File: config.mk
export PLATFORM = asap7
export DESIGN_NAME = approx_mult_err_monitor
export DESIGN_NICKNAME = d
export VERILOG_FILES = /design/src/rtl/approx_mult_err_monitor.sv
export SDC_FILE = /design/constraint.sdc
export NUM_CORES = 1
export LEC_CHECK = 0
export BUFFER_PORTS_ARGS = -buffer_cell BUFx2_ASAP7_75t_R
export CELL_PAD_IN_SITES_DETAIL_PLACEMENT = 0
export CELL_PAD_IN_SITES_GLOBAL_PLACEMENT = 1
export CORE_ASPECT_RATIO = 0.9
export CORE_UTILIZATION = 37
export CORNER = TC
export CTS_BUF_LIST = BUFx8_ASAP7_75t_R BUFx16f_ASAP7_75t_R
export DETAILED_ROUTE_END_ITERATION = 10
export GPL_TIMING_DRIVEN = 0
export PLACE_DENSITY = 0.72
export SLEW_MARGIN = 20
export SYNTH_ARGS = -nofsm -noshare
export SYNTH_HDL_FRONTEND = slang
export SYNTH_SLANG_ARGS = --single-unit
export TNS_END_PERCENT = 20
File: constraint.sdc
# times in ps, capacitances in fF
create_clock -name clk -period 930 [get_ports clk]
set_input_delay 93 -clock clk [delete_from_list [all_inputs] [get_ports clk]]
set_output_delay 93 -clock clk [all_outputs]
set_load 0.5 [all_outputs]
File: src/rtl/approx_mult_err_monitor.sv
// Error-statistics monitor for an approximate multiplier: 2-stage pipeline (S1 operands/exact, S2 statistics).
// Latency: statistics reflect a sample 2 cycles after acceptance, done 3 cycles after the last one.
// Backpressure: in_ready is high only in RUN; there is no downstream backpressure.
module approx_mult_err_monitor #(
    parameter int WIDTH = 8,
    parameter int CNT_W = 17,
    parameter int SUM_W = 33
) (
    input  logic                 clk,
    input  logic                 rst_n,
    input  logic                 start,
    input  logic                 in_valid,
    output logic                 in_ready,
    input  logic [WIDTH-1:0]     in_a,
    input  logic [WIDTH-1:0]     in_b,
    input  logic [2*WIDTH-1:0]   in_approx,
    input  logic                 in_last,
    output logic                 busy,
    output logic                 done,
    output logic [CNT_W-1:0]     total_tests,
    output logic [SUM_W-1:0]     total_abs_err,
    output logic [CNT_W-1:0]     err_cases,
    output logic [2*WIDTH-1:0]   max_abs_err,
    output logic [WIDTH-1:0]     max_err_a,
    output logic [WIDTH-1:0]     max_err_b
);

    localparam int PW = 2 * WIDTH;

    typedef enum logic [1:0] {IDLE, RUN, DRAIN, DONE} state_t;

    state_t            state, state_nxt;
    logic              accept;
    logic              clear_stats;
    logic              s1_vld;
    logic [WIDTH-1:0]  s1_a, s1_b;
    logic [PW-1:0]     s1_approx, s1_exact;
    logic [PW-1:0]     abs_err;
    logic [SUM_W:0]    sum_ext;

    assign accept      = in_valid && in_ready;
    assign clear_stats = start && ((state == IDLE) || (state == DONE));

    always_ff @(posedge clk or negedge rst_n) begin
        if (!rst_n) state <= IDLE;
        else        state <= state_nxt;
    end

    always_comb begin
        state_nxt = state;
        case (state)
            IDLE:    if (start)              state_nxt = RUN;
            RUN:     if (accept && in_last)  state_nxt = DRAIN;
            DRAIN:   if (!s1_vld)            state_nxt = DONE;
            DONE:    if (start)              state_nxt = RUN;
            default:                         state_nxt = IDLE;
        endcase
    end

    always_comb begin
        in_ready = (state == RUN);
        busy     = (state == RUN) || (state == DRAIN);
        done     = (state == DONE);
    end

    always_ff @(posedge clk or negedge rst_n) begin
        if (!rst_n) begin
            s1_vld    <= 1'b0;
            s1_a      <= '0;
            s1_b      <= '0;
            s1_approx <= '0;
            s1_exact  <= '0;
        end else begin
            s1_vld <= accept;
            if (accept) begin
                s1_a      <= in_a;
                s1_b      <= in_b;
                s1_approx <= in_approx;
                s1_exact  <= PW'(in_a) * PW'(in_b);
            end
        end
    end

    assign abs_err = (s1_exact >= s1_approx) ? (s1_exact - s1_approx) : (s1_approx - s1_exact);
    // One extra bit catches the carry out so the accumulator can pin at all-ones.
    assign sum_ext = {1'b0, total_abs_err} + (SUM_W+1)'(abs_err);

    always_ff @(posedge clk or negedge rst_n) begin
        if (!rst_n) begin
            total_tests   <= '0;
            total_abs_err <= '0;
            err_cases     <= '0;
            max_abs_err   <= '0;
            max_err_a     <= '0;
            max_err_b     <= '0;
        end else if (clear_stats) begin
            total_tests   <= '0;
            total_abs_err <= '0;
            err_cases     <= '0;
            max_abs_err   <= '0;
            max_err_a     <= '0;
            max_err_b     <= '0;
        end else if (s1_vld) begin
            if (total_tests != '1)
                total_tests <= total_tests + CNT_W'(1);
            total_abs_err <= sum_ext[SUM_W] ? '1 : sum_ext[SUM_W-1:0];
            if ((abs_err != '0) && (err_cases != '1))
                err_cases <= err_cases + CNT_W'(1);
            // Strictly greater: ties keep the operands of the first occurrence.
            if (abs_err > max_abs_err) begin
                max_abs_err <= abs_err;
                max_err_a   <= s1_a;
                max_err_b   <= s1_b;
            end
        end
    end

endmodule

==> results.cfg, run 1 <==
[status]
status = completed

[detailed_routing]
via_count = 14600
post_drt_wl_per_cell_microns = 2.38
antenna_left = 0
drcViolationCount = 0
detail_route.wirelength_mm = 4.72
drt_iter0_drc = 373
drt_first_pass_iters = 6
routed_via_density = 7.39

[clocking]
postCtsHoldBufs = 0
clk_latency_ps = 82
htreeDepth = 4
cts_tree = done
post-cts-setup-buffer-count = 0
cts_resized = 0
cts.clk_slew.worst_paths_ps = 13
cts-root-buf = BUFx8
cts_sinks = 150
clk_path_buf_depth = 2
cts_buffers = 17

[worst_setup_path]
critPathCaptureType = register
r2r_setup_slack_ps = 111
reg2reg_to = total_abs_err[20]
crit_path_max_fanout = 10
crit_path_start = s1_approx[0]
cp.arrival_ps = 890
reg2reg_from = s1_approx[0]
setup.worst_path.end = total_abs_err[20]
criticalPathCategory = register to register
required_ps = 1002
reg2reg_depth = 21
crit_path_start_kind = register

[logic_synthesis]
synth_seq_cells = 150
yosysSeqAreaShare = 0.296
synthCells = 1517
yosysWarnings = 1
syn_area_sq_um = 192
synth_cell_types = 46
syn_area_per_cell_sq_um = 0.127

[timing]
fin_crit_sh = 0.880
finalHoldViolations = 0
max_slew_margin = 0.510
hold_slack_ps = 7.86
rsz0062_at_grt = false
setup_violations = 0
drv_slew = 0
worstMarginPinSlew_ps = 157
finClkSkew_ps = 7.40
fmax_mhz = 1220
fin_crit_ps = 819
fin_setup_tns_ps = 0

[floorplan]
rows = 79
num_io_pins = 139
die_h_microns = 23.6
dieArea_sq_um = 615
die_w_microns = 26.0
initial_utilization = 0.376
coreArea_sq_um = 511

[layout]
synthToLayoutAreaGrowth_pct = 14.7
design_area_sq_um = 220
diodes = 0
fin_nets = 1888
final_cells = 1983
drive_above_1_share = 0.400

[hold_path]
hold_path_class = input pin to async pin

[global_routing]
grtUsageTotal = 0.0932
grt_max_degree = 60
grt_pass1_wl_mm = 7.21
overflow = 0
grt_pass1_vias = 13400

[flow_run]
cap_viol_max_count = 0

[place]
placed_cell_area_sq_um = 213
io_buffers = 126
placedCellCount = 1952
dp_hpwl_mm = 3.83
gp_congestion = 0.603
final cells by class:
class	instances	area, sq um
clock inverter	13	1.41
tie	150	6.56
inverter	220	9.62
clock buffer	18	5.48
tap	158	4.61
fill	2707	291
sequential	150	56.9
timing repair buffer	128	10.1
multi-input combinational	1073	120
buffer	73	5.76
routing by layer:
layer | wire length (microns) | global-route usage
M3 | 2360 | 0.191
M4 | 352 | 0.0242
M5 | 112 | 0.0222
M7 | 0 | 0
M2 | 1900 | 0.217
M6 | 0 | 0
worst max-delay path, stage by stage (launching register included):
cell and delay [ps]:
DFFASRHQNx1 59, INVx1 23, AND2x2 35, FAx1 42
OR2x2 39, MAJx2 29, AO32x1 44, AO21x1 41
AO21x2 40, BUFx6f 25, BUFx12f 20, OA211x2 37
OR4x1 52, AND2x2 28, AO221x1 43, AOI221x1 32
OAI22x1 35, NAND3x2 42, NAND2x2 34, BUFx6f 33
OR3x1 29, OA211x2 35
cell families (layout without fill, tap and decap cells):
logic type	count (synthesis)	in the layout	share of synthesized area
fa+ha+maj	84	84	0.0718
flops	150	150	0.296
compound gates	351	351	0.213
xor+xnor	104	104	0.0868
simple gates	534	534	0.252
other cells	1	150	0.000228
buf+inv	293	452	0.0800
flip-flops by register name (all words and copies together) (netlist names):
name and count:
total_abs_err 33, err_cases 17, total_tests 17, max_abs_err 16, s1_approx 16, s1_exact 16
max_err_a 8, max_err_b 8, s1_a 8, s1_b 8, state 2, s1_vld 1
how the worst min path moves through the flow:
| stage | slack [ps] | from | cells past startpoint | endpoint |
|---|---|---|---|---|
| finish | 8 | rst_n | 1 | max_abs_err[1] |
| global route | 5 | rst_n | 1 | max_abs_err[1] |
| CTS | 5 | rst_n | 1 | max_abs_err[1] |
| detailed placement | 60 | total_tests[5] | 1 | total_tests[5] |
| global placement | 60 | total_tests[5] | 1 | total_tests[5] |
| floorplan | 58 | total_tests[5] | 1 | total_tests[5] |
per-stage QoR:
step	util	setup slack [ps]
detailed placement	0.417	126
global placement	0.415	126
floorplan	-	197
finish	0.431	111
global route	0.431	93.6
CTS	0.431	115
placed cells by master (no fill, tap or decap), drive strengths merged, types with 2 or more instances in the layout:
cell and instances:
AND5 5, OAI21 36, AND2 160, AO32 10
OR3 65, BUF 219, AO211 3, TIEHI 150
FA 38, NAND2 99, OA22 6, OA21 46
AND3 66, OR5 8, NOR3 3, AOI21 25
AOI221 6, AO21 92, AOI22 8, OA31 3
AO31 3, CKINVDC 2, NAND3 4, OA211 74
AND4 14, XOR2 14, INV 231, DFFASRHQN 150
OR2 48, XNOR2 90, AOI211 9, NOR2 29
OR4 33, MAJ 46, AO22 12, AO221 14
Yosys cell counts, drive strengths merged:
| cell type | instances | share of area |
|---|---|---|
| OA31 | 3 | 0.0034 |
| OA22 | 6 | 0.0046 |
| OAI22 | 1 | 0.00076 |
| AOI21 | 25 | 0.015 |
| AO31 | 3 | 0.0036 |
| OR2 | 48 | 0.022 |
| AOI22 | 8 | 0.0061 |
| AOI211 | 9 | 0.0082 |
| NAND3 | 4 | 0.0040 |
| AND4 | 14 | 0.0074 |
| MAJ | 46 | 0.031 |
| OAI21 | 36 | 0.022 |
| AND3 | 66 | 0.030 |
| FA | 38 | 0.040 |
| XNOR2 | 90 | 0.075 |
| XOR2 | 14 | 0.012 |
| AO222 | 1 | 0.00091 |
| AND2 | 160 | 0.073 |
| AO21 | 92 | 0.042 |
| NOR3 | 3 | 0.0025 |
| BUF | 73 | 0.030 |
| OR5 | 8 | 0.0049 |
| AND5 | 5 | 0.0030 |
| OR3 | 65 | 0.030 |
| OA211 | 74 | 0.045 |
| AO211 | 3 | 0.0036 |
| OR4 | 33 | 0.018 |
| INV | 220 | 0.050 |
| AOI221 | 6 | 0.0064 |
| OA221 | 1 | 0.0012 |
| AO32 | 10 | 0.0061 |
| DFFASRHQN | 150 | 0.30 |
| OA21 | 46 | 0.024 |
| NAND2 | 99 | 0.045 |
| NOR2 | 29 | 0.013 |
| AO221 | 14 | 0.011 |
| OA222 | 1 | 0.00091 |
| AO22 | 12 | 0.0083 |
| TIEHI | 1 | 0.00023 |
Power of run 1 is left out: the tool's default activity adds up to more than one toggle a clock period on the data nets, which glitch-free logic cannot reach.
==> run 2, diff against run 1 <==
--- a/config.mk
+++ b/config.mk
@@ -6,15 +6,16 @@
 export NUM_CORES = 1
 export LEC_CHECK = 0
 export BUFFER_PORTS_ARGS = -buffer_cell BUFx2_ASAP7_75t_R
-export CELL_PAD_IN_SITES_DETAIL_PLACEMENT = 0
-export CELL_PAD_IN_SITES_GLOBAL_PLACEMENT = 1
+export CELL_PAD_IN_SITES_DETAIL_PLACEMENT = 1
+export CELL_PAD_IN_SITES_GLOBAL_PLACEMENT = 2
 export CORE_ASPECT_RATIO = 0.9
-export CORE_UTILIZATION = 37
+export CORE_UTILIZATION = 36
 export CORNER = TC
 export CTS_BUF_LIST = BUFx8_ASAP7_75t_R BUFx16f_ASAP7_75t_R
 export DETAILED_ROUTE_END_ITERATION = 10
 export GPL_TIMING_DRIVEN = 0
-export PLACE_DENSITY = 0.72
+export PLACE_DENSITY = 0.84
+export SETUP_SLACK_MARGIN = 30.0
 export SLEW_MARGIN = 20
 export SYNTH_ARGS = -nofsm -noshare
 export SYNTH_HDL_FRONTEND = slang
==> constraint.sdc (replaced) <==
# times in ps, capacitances in fF
create_clock -name clk -period 675 [get_ports clk]
set_input_delay 67.5 -clock clk [delete_from_list [all_inputs] [get_ports clk]]
set_output_delay 67.5 -clock clk [all_outputs]
set_load 0.5 [all_outputs]
==> results.cfg, run 2 (synthesis results as in run 1) <==
[status]
status = finished with violations
violations = setup timing

[layout]
fin_nets = 1948
top_regs = total_abs_err x33, err_cases x17, total_tests x17
synthToLayoutAreaGrowth_pct = 19.7
diodes = 0
drive_above_1_share = 0.426
largest_register_ffs = 33
multi_input_area_sq_um = 121
top_register = total_abs_err
mostFrequentLayoutCells = INVx1, BUFx2, DFFASRHQNx1, TIEHIx1, AND2x2
fillerInstances = 3410
seq_area_sq_um = 56.9
layout_commonest_cell = INVx1
final_cells = 2046

[worst_setup_path]
path_buf_inv = 5
critPathCaptureType = register
cp_cell_sequence = INVx2 -> AND2x4 -> FAx1 -> BUFx3 -> AO221x1 -> AO32x1 -> AO21x2 -> AO21x2 -> BUFx6f -> BUFx12f -> OA211x2 -> OR4x1 -> AND2x2 -> AO221x2 -> AOI221x1 -> OAI22x1 -> NAND3x2 -> NAND2x2 -> BUFx6f -> OR4x1 -> OA211x2
reg2reg_depth = 21
r2r_setup_slack_ps = -23
reg2reg_from = s1_approx[0]
crit_path_start = s1_approx[0]
crit_slowest_cell = DFFASRHQNx1
cp.arrival_ps = 770
crit_path_start_kind = register
reg2reg_to = total_abs_err[30]
slowest_delay_ps = 64
crit_path_max_fanout = 8
criticalPathCategory = register to register
required_ps = 747
crit_family = compound AO/OA/AOI/OAI gates

[hold_path]
min_from = in_approx[2]
hold_path_class = input pin to register
whs_endpoint = s1_approx[2]
min_path_cells = 3

[global_routing]
overflow = 0
grt_pass1_wl_mm = 7.62
grtUsageTotal = 0.0955
grt_pass1_vias = 14100
grt_max_degree = 62

[detailed_routing]
post_drt_wl_per_cell_microns = 2.43
drcViolationCount = 0
drt_iter0_drc = 304
detail_route.wirelength_mm = 4.97
via_count = 15100
antenna_left = 0
drt_first_pass_iters = 4
routed_via_density = 7.40

[timing]
worstMarginPinSlew_ps = 129
setup_violations = 56
fin_ws_ps = -22.6
finClkSkew_ps = 20.9
fin_crit_sh = 1.03
fmax_mhz = 1430
finalHoldViolations = 0
drv_slew = 0
rsz0062_at_grt = true
fin_crit_ps = 698
max_slew_margin = 0.597

[place]
placedCellCount = 1954
dp_hpwl_mm = 4.00
io_buffers = 126
gp_congestion = 0.599

[clocking]
cts_sinks = 150
cts.clk_slew.worst_paths_ps = 15
clk_path_buf_depth = 2
cts-root-buf = BUFx8
cts_tree = done
htreeDepth = 4
cts_buffers = 17
clk_latency_ps = 93

[floorplan]
die_w_microns = 26.4
die_h_microns = 23.9
initial_utilization = 0.366
rows = 80
coreArea_sq_um = 525
num_io_pins = 139
dieArea_sq_um = 630

[flow_run]
cap_viol_max_count = 0
-- run 2: cell count changes in the layout (fill, tap and decap cells not counted), moves of 5 or more --
cell and delta:
AND2x2 -11, BUFx3 +51, BUFx2 -17, INVx1 -5, BUFx6f +17, AND2x4 +11, BUFx12f +8
-- run 2: how the worst max path moves through the flow --
stage,end,slack [ps],cells past startpoint
floorplan,total_abs_err[20],-19,21
global placement,total_abs_err[15],-110,19
detailed placement,total_abs_err[20],-117,20
CTS,total_abs_err[30],-15,21
global route,total_abs_err[30],-34,21
finish,total_abs_err[30],-23,21
-- run 2: metrics by stage --
stage	setup slack (ps)	hold slack, ps	utilization	instance area [sq um]	setup TNS, ps
floorplan	-19.2	46.3	-	200	-201
global route	-33.5	9.24	0.438	230	-1210
global placement	-110	59.7	0.408	214	-5119
CTS	-15.0	0.0410	0.434	228	-123
finish	-22.6	10.7	0.438	230	-615
detailed placement	-117	60.6	0.410	215	-5545
-- run 2: layout make-up --
type / count / share of cell area
Buffer: 73 / 0.0354
Sequential cell: 150 / 0.247
Tap cell: 160 / 0.0203
Timing Repair Buffer: 188 / 0.0681
Clock buffer: 18 / 0.0238
Clock inverter: 14 / 0.00888
Inverter: 220 / 0.0420
Multi-Input combinational cell: 1073 / 0.526
Tie cell: 150 / 0.0285
-- run 2: tightest hold or removal path, stage by stage --
cell and delay [ps]:
BUFx2 15, AND2x2 18, AO21x1 17
-- run 2: routing by layer --
metal	up-vias	global-route usage	wire length, microns
M1	5609	-	-
M5	0	0.0178	105
M3	702	0.204	2550
M7	-	0	0
M6	0	0	0
M4	107	0.0170	315
M2	8726	0.224	2000
-- run 2: what timing repair did --
| action | in CTS | in global routing |
|---|---|---|
| endpoints found under the setup margin | 68 | 68 |
| pin swaps | 42 | 49 |
| setup buffers | 40 | 14 |
| hold buffers | 2 | 2 |
| endpoints found under the hold margin | 33 | 12 |
| resized for setup | 41 | 15 |
| gates cloned | 2 | 0 |
Power of run 2 is left out for the same reason.
==> run 3, diff against run 2 <==
--- a/config.mk
+++ b/config.mk
@@ -8,7 +8,6 @@
 export BUFFER_PORTS_ARGS = -buffer_cell BUFx2_ASAP7_75t_R
 export CELL_PAD_IN_SITES_DETAIL_PLACEMENT = 1
 export CELL_PAD_IN_SITES_GLOBAL_PLACEMENT = 2
-export CORE_ASPECT_RATIO = 0.9
 export CORE_UTILIZATION = 36
 export CORNER = TC
 export CTS_BUF_LIST = BUFx8_ASAP7_75t_R BUFx16f_ASAP7_75t_R
==> results.cfg, run 3 (synthesis results as in run 1) <==
[global_routing]
grt_pass1_vias = 13900
overflow = 0
grt_max_degree = 56
grt_pass1_wl_mm = 7.66
grtUsageTotal = 0.0956

[layout]
top_register = total_abs_err
design_area_sq_um = 230
layout_commonest_cell = INVx1
fillerInstances = 3426
top_regs = total_abs_err x33, err_cases x17, total_tests x17
seq_area_sq_um = 56.9
drive_above_1_share = 0.425
multi_input_area_sq_um = 121
diodes = 0
synthToLayoutAreaGrowth_pct = 19.4
fin_nets = 1945
mostFrequentLayoutCells = INVx1, BUFx2, AND2x2, DFFASRHQNx1, TIEHIx1
largest_register_ffs = 33

[clocking]
cts_buffers = 17
cts_sinks = 150
htreeDepth = 4
cts.clk_slew.worst_paths_ps = 14
clk_latency_ps = 82
clk_path_buf_depth = 2
cts_tree = done
cts-root-buf = BUFx8

[worst_setup_path]
reg2reg_depth = 21
crit_path_max_fanout = 7
criticalPathCategory = register to register
crit_path_start = s1_approx[0]
reg2reg_to = total_abs_err[22]
slowest_delay_ps = 64
cp.arrival_ps = 773
critPathCaptureType = register
crit_path_start_kind = register
r2r_setup_slack_ps = -26
cp_cell_sequence = INVx2 -> AND2x4 -> FAx1 -> BUFx3 -> AO221x1 -> AO32x1 -> AO21x2 -> AO21x2 -> BUFx6f -> BUFx12f -> OA211x2 -> OR4x1 -> AND2x2 -> AO221x2 -> AOI221x1 -> OAI22x1 -> NAND3x2 -> NAND2x2 -> BUFx6f -> OR3x1 -> OA211x2
crit_slowest_cell = DFFASRHQNx1
required_ps = 746
reg2reg_from = s1_approx[0]

[floorplan]
dieArea_sq_um = 630
coreArea_sq_um = 529
die_w_microns = 25.1
rows = 85
num_io_pins = 139
initial_utilization = 0.363
die_h_microns = 25.1

[detailed_routing]
drcViolationCount = 0
drt_first_pass_iters = 3
routed_via_density = 7.34
detail_route.wirelength_mm = 5.05
drt_iter0_drc = 286
post_drt_wl_per_cell_microns = 2.46
via_count = 15100
antenna_left = 0

[place]
gp_congestion = 0.576
dp_hpwl_mm = 4.05
pre_cts_slack_ps = -123
placed_cell_area_sq_um = 215
io_buffers = 126

[timing]
fmax_mhz = 1430
fin_crit_ps = 701
fin_crit_sh = 1.04
fin_ws_ps = -26.3
rsz0062_at_grt = true
max_slew_margin = 0.595
finClkSkew_ps = 6.86
drv_slew = 0
finalHoldViolations = 0
worstMarginPinSlew_ps = 129
setup_violations = 59

[status]
status = finished with violations
violations = setup timing

[hold_path]
min_from = in_approx[14]
min_path_cells = 2
whs_endpoint = s1_approx[14]
hold_path_class = input pin to register

[flow_run]
cap_viol_max_count = 0
run 3: critical path: cells and delay by family (launching register included):
family	cells	cell delay (ps)
AOI/OAI and AO/OA	9	298
and+or+nand+nor	6	175
buffers and inverters	5	117
DFF	1	64
adders and majority gates	1	29
run 3: timing repair:
action                                 CTS  global route
endpoints found under the hold margin   47             1
hold buffers                             1             1
setup endpoints to repair               68            68
setup buffers                           29            23
pin swaps                               27            46
gates cloned                             3             0
resized for setup                       43             6
run 3: routing by layer:
metal | vias up | GRT usage | wire, microns
M1 | 5602 | - | -
M2 | 8739 | 0.219 | 2010
M3 | 651 | 0.208 | 2660
M4 | 84 | 0.0159 | 305
M5 | 0 | 0.0178 | 79
M6 | 0 | 0 | 0
M7 | - | 0 | 0
run 3: area by class of cell:
class / instances / share of cell area
Multi-Input combinational cell: 1073 / 0.526
Sequential cell: 150 / 0.248
Timing Repair Buffer: 185 / 0.0667
Inverter: 220 / 0.0421
Buffer: 73 / 0.0355
Tie cell: 150 / 0.0286
Clock buffer: 18 / 0.0239
Tap cell: 170 / 0.0216
Clock inverter: 14 / 0.00813
run 3: worst max path at each step:
stage                                   end  slack [ps]  cells past startpoint
after floorplan           total_abs_err[20]         -19                     21
after global placement    total_abs_err[20]        -117                     19
after detailed placement  total_abs_err[15]        -123                     19
after CTS                 total_abs_err[18]         -33                     21
after global routing      total_abs_err[18]         -40                     21
final                     total_abs_err[22]         -26                     21
run 3: through the flow:
step	utilization	std cells	hold slack, ps	setup TNS [ps]
2_1_floorplan	-	1666	46.3	-201
3_3_place_gp	0.405	1962	59.8	-5551
3_5_place_dp	0.407	1964	60.4	-5850
4_1_cts	0.429	2029	0.760	-1223
5_1_grt	0.434	2053	8.80	-1668
6_report	0.434	2053	13.9	-823
Power of run 3 is left out for the same reason.
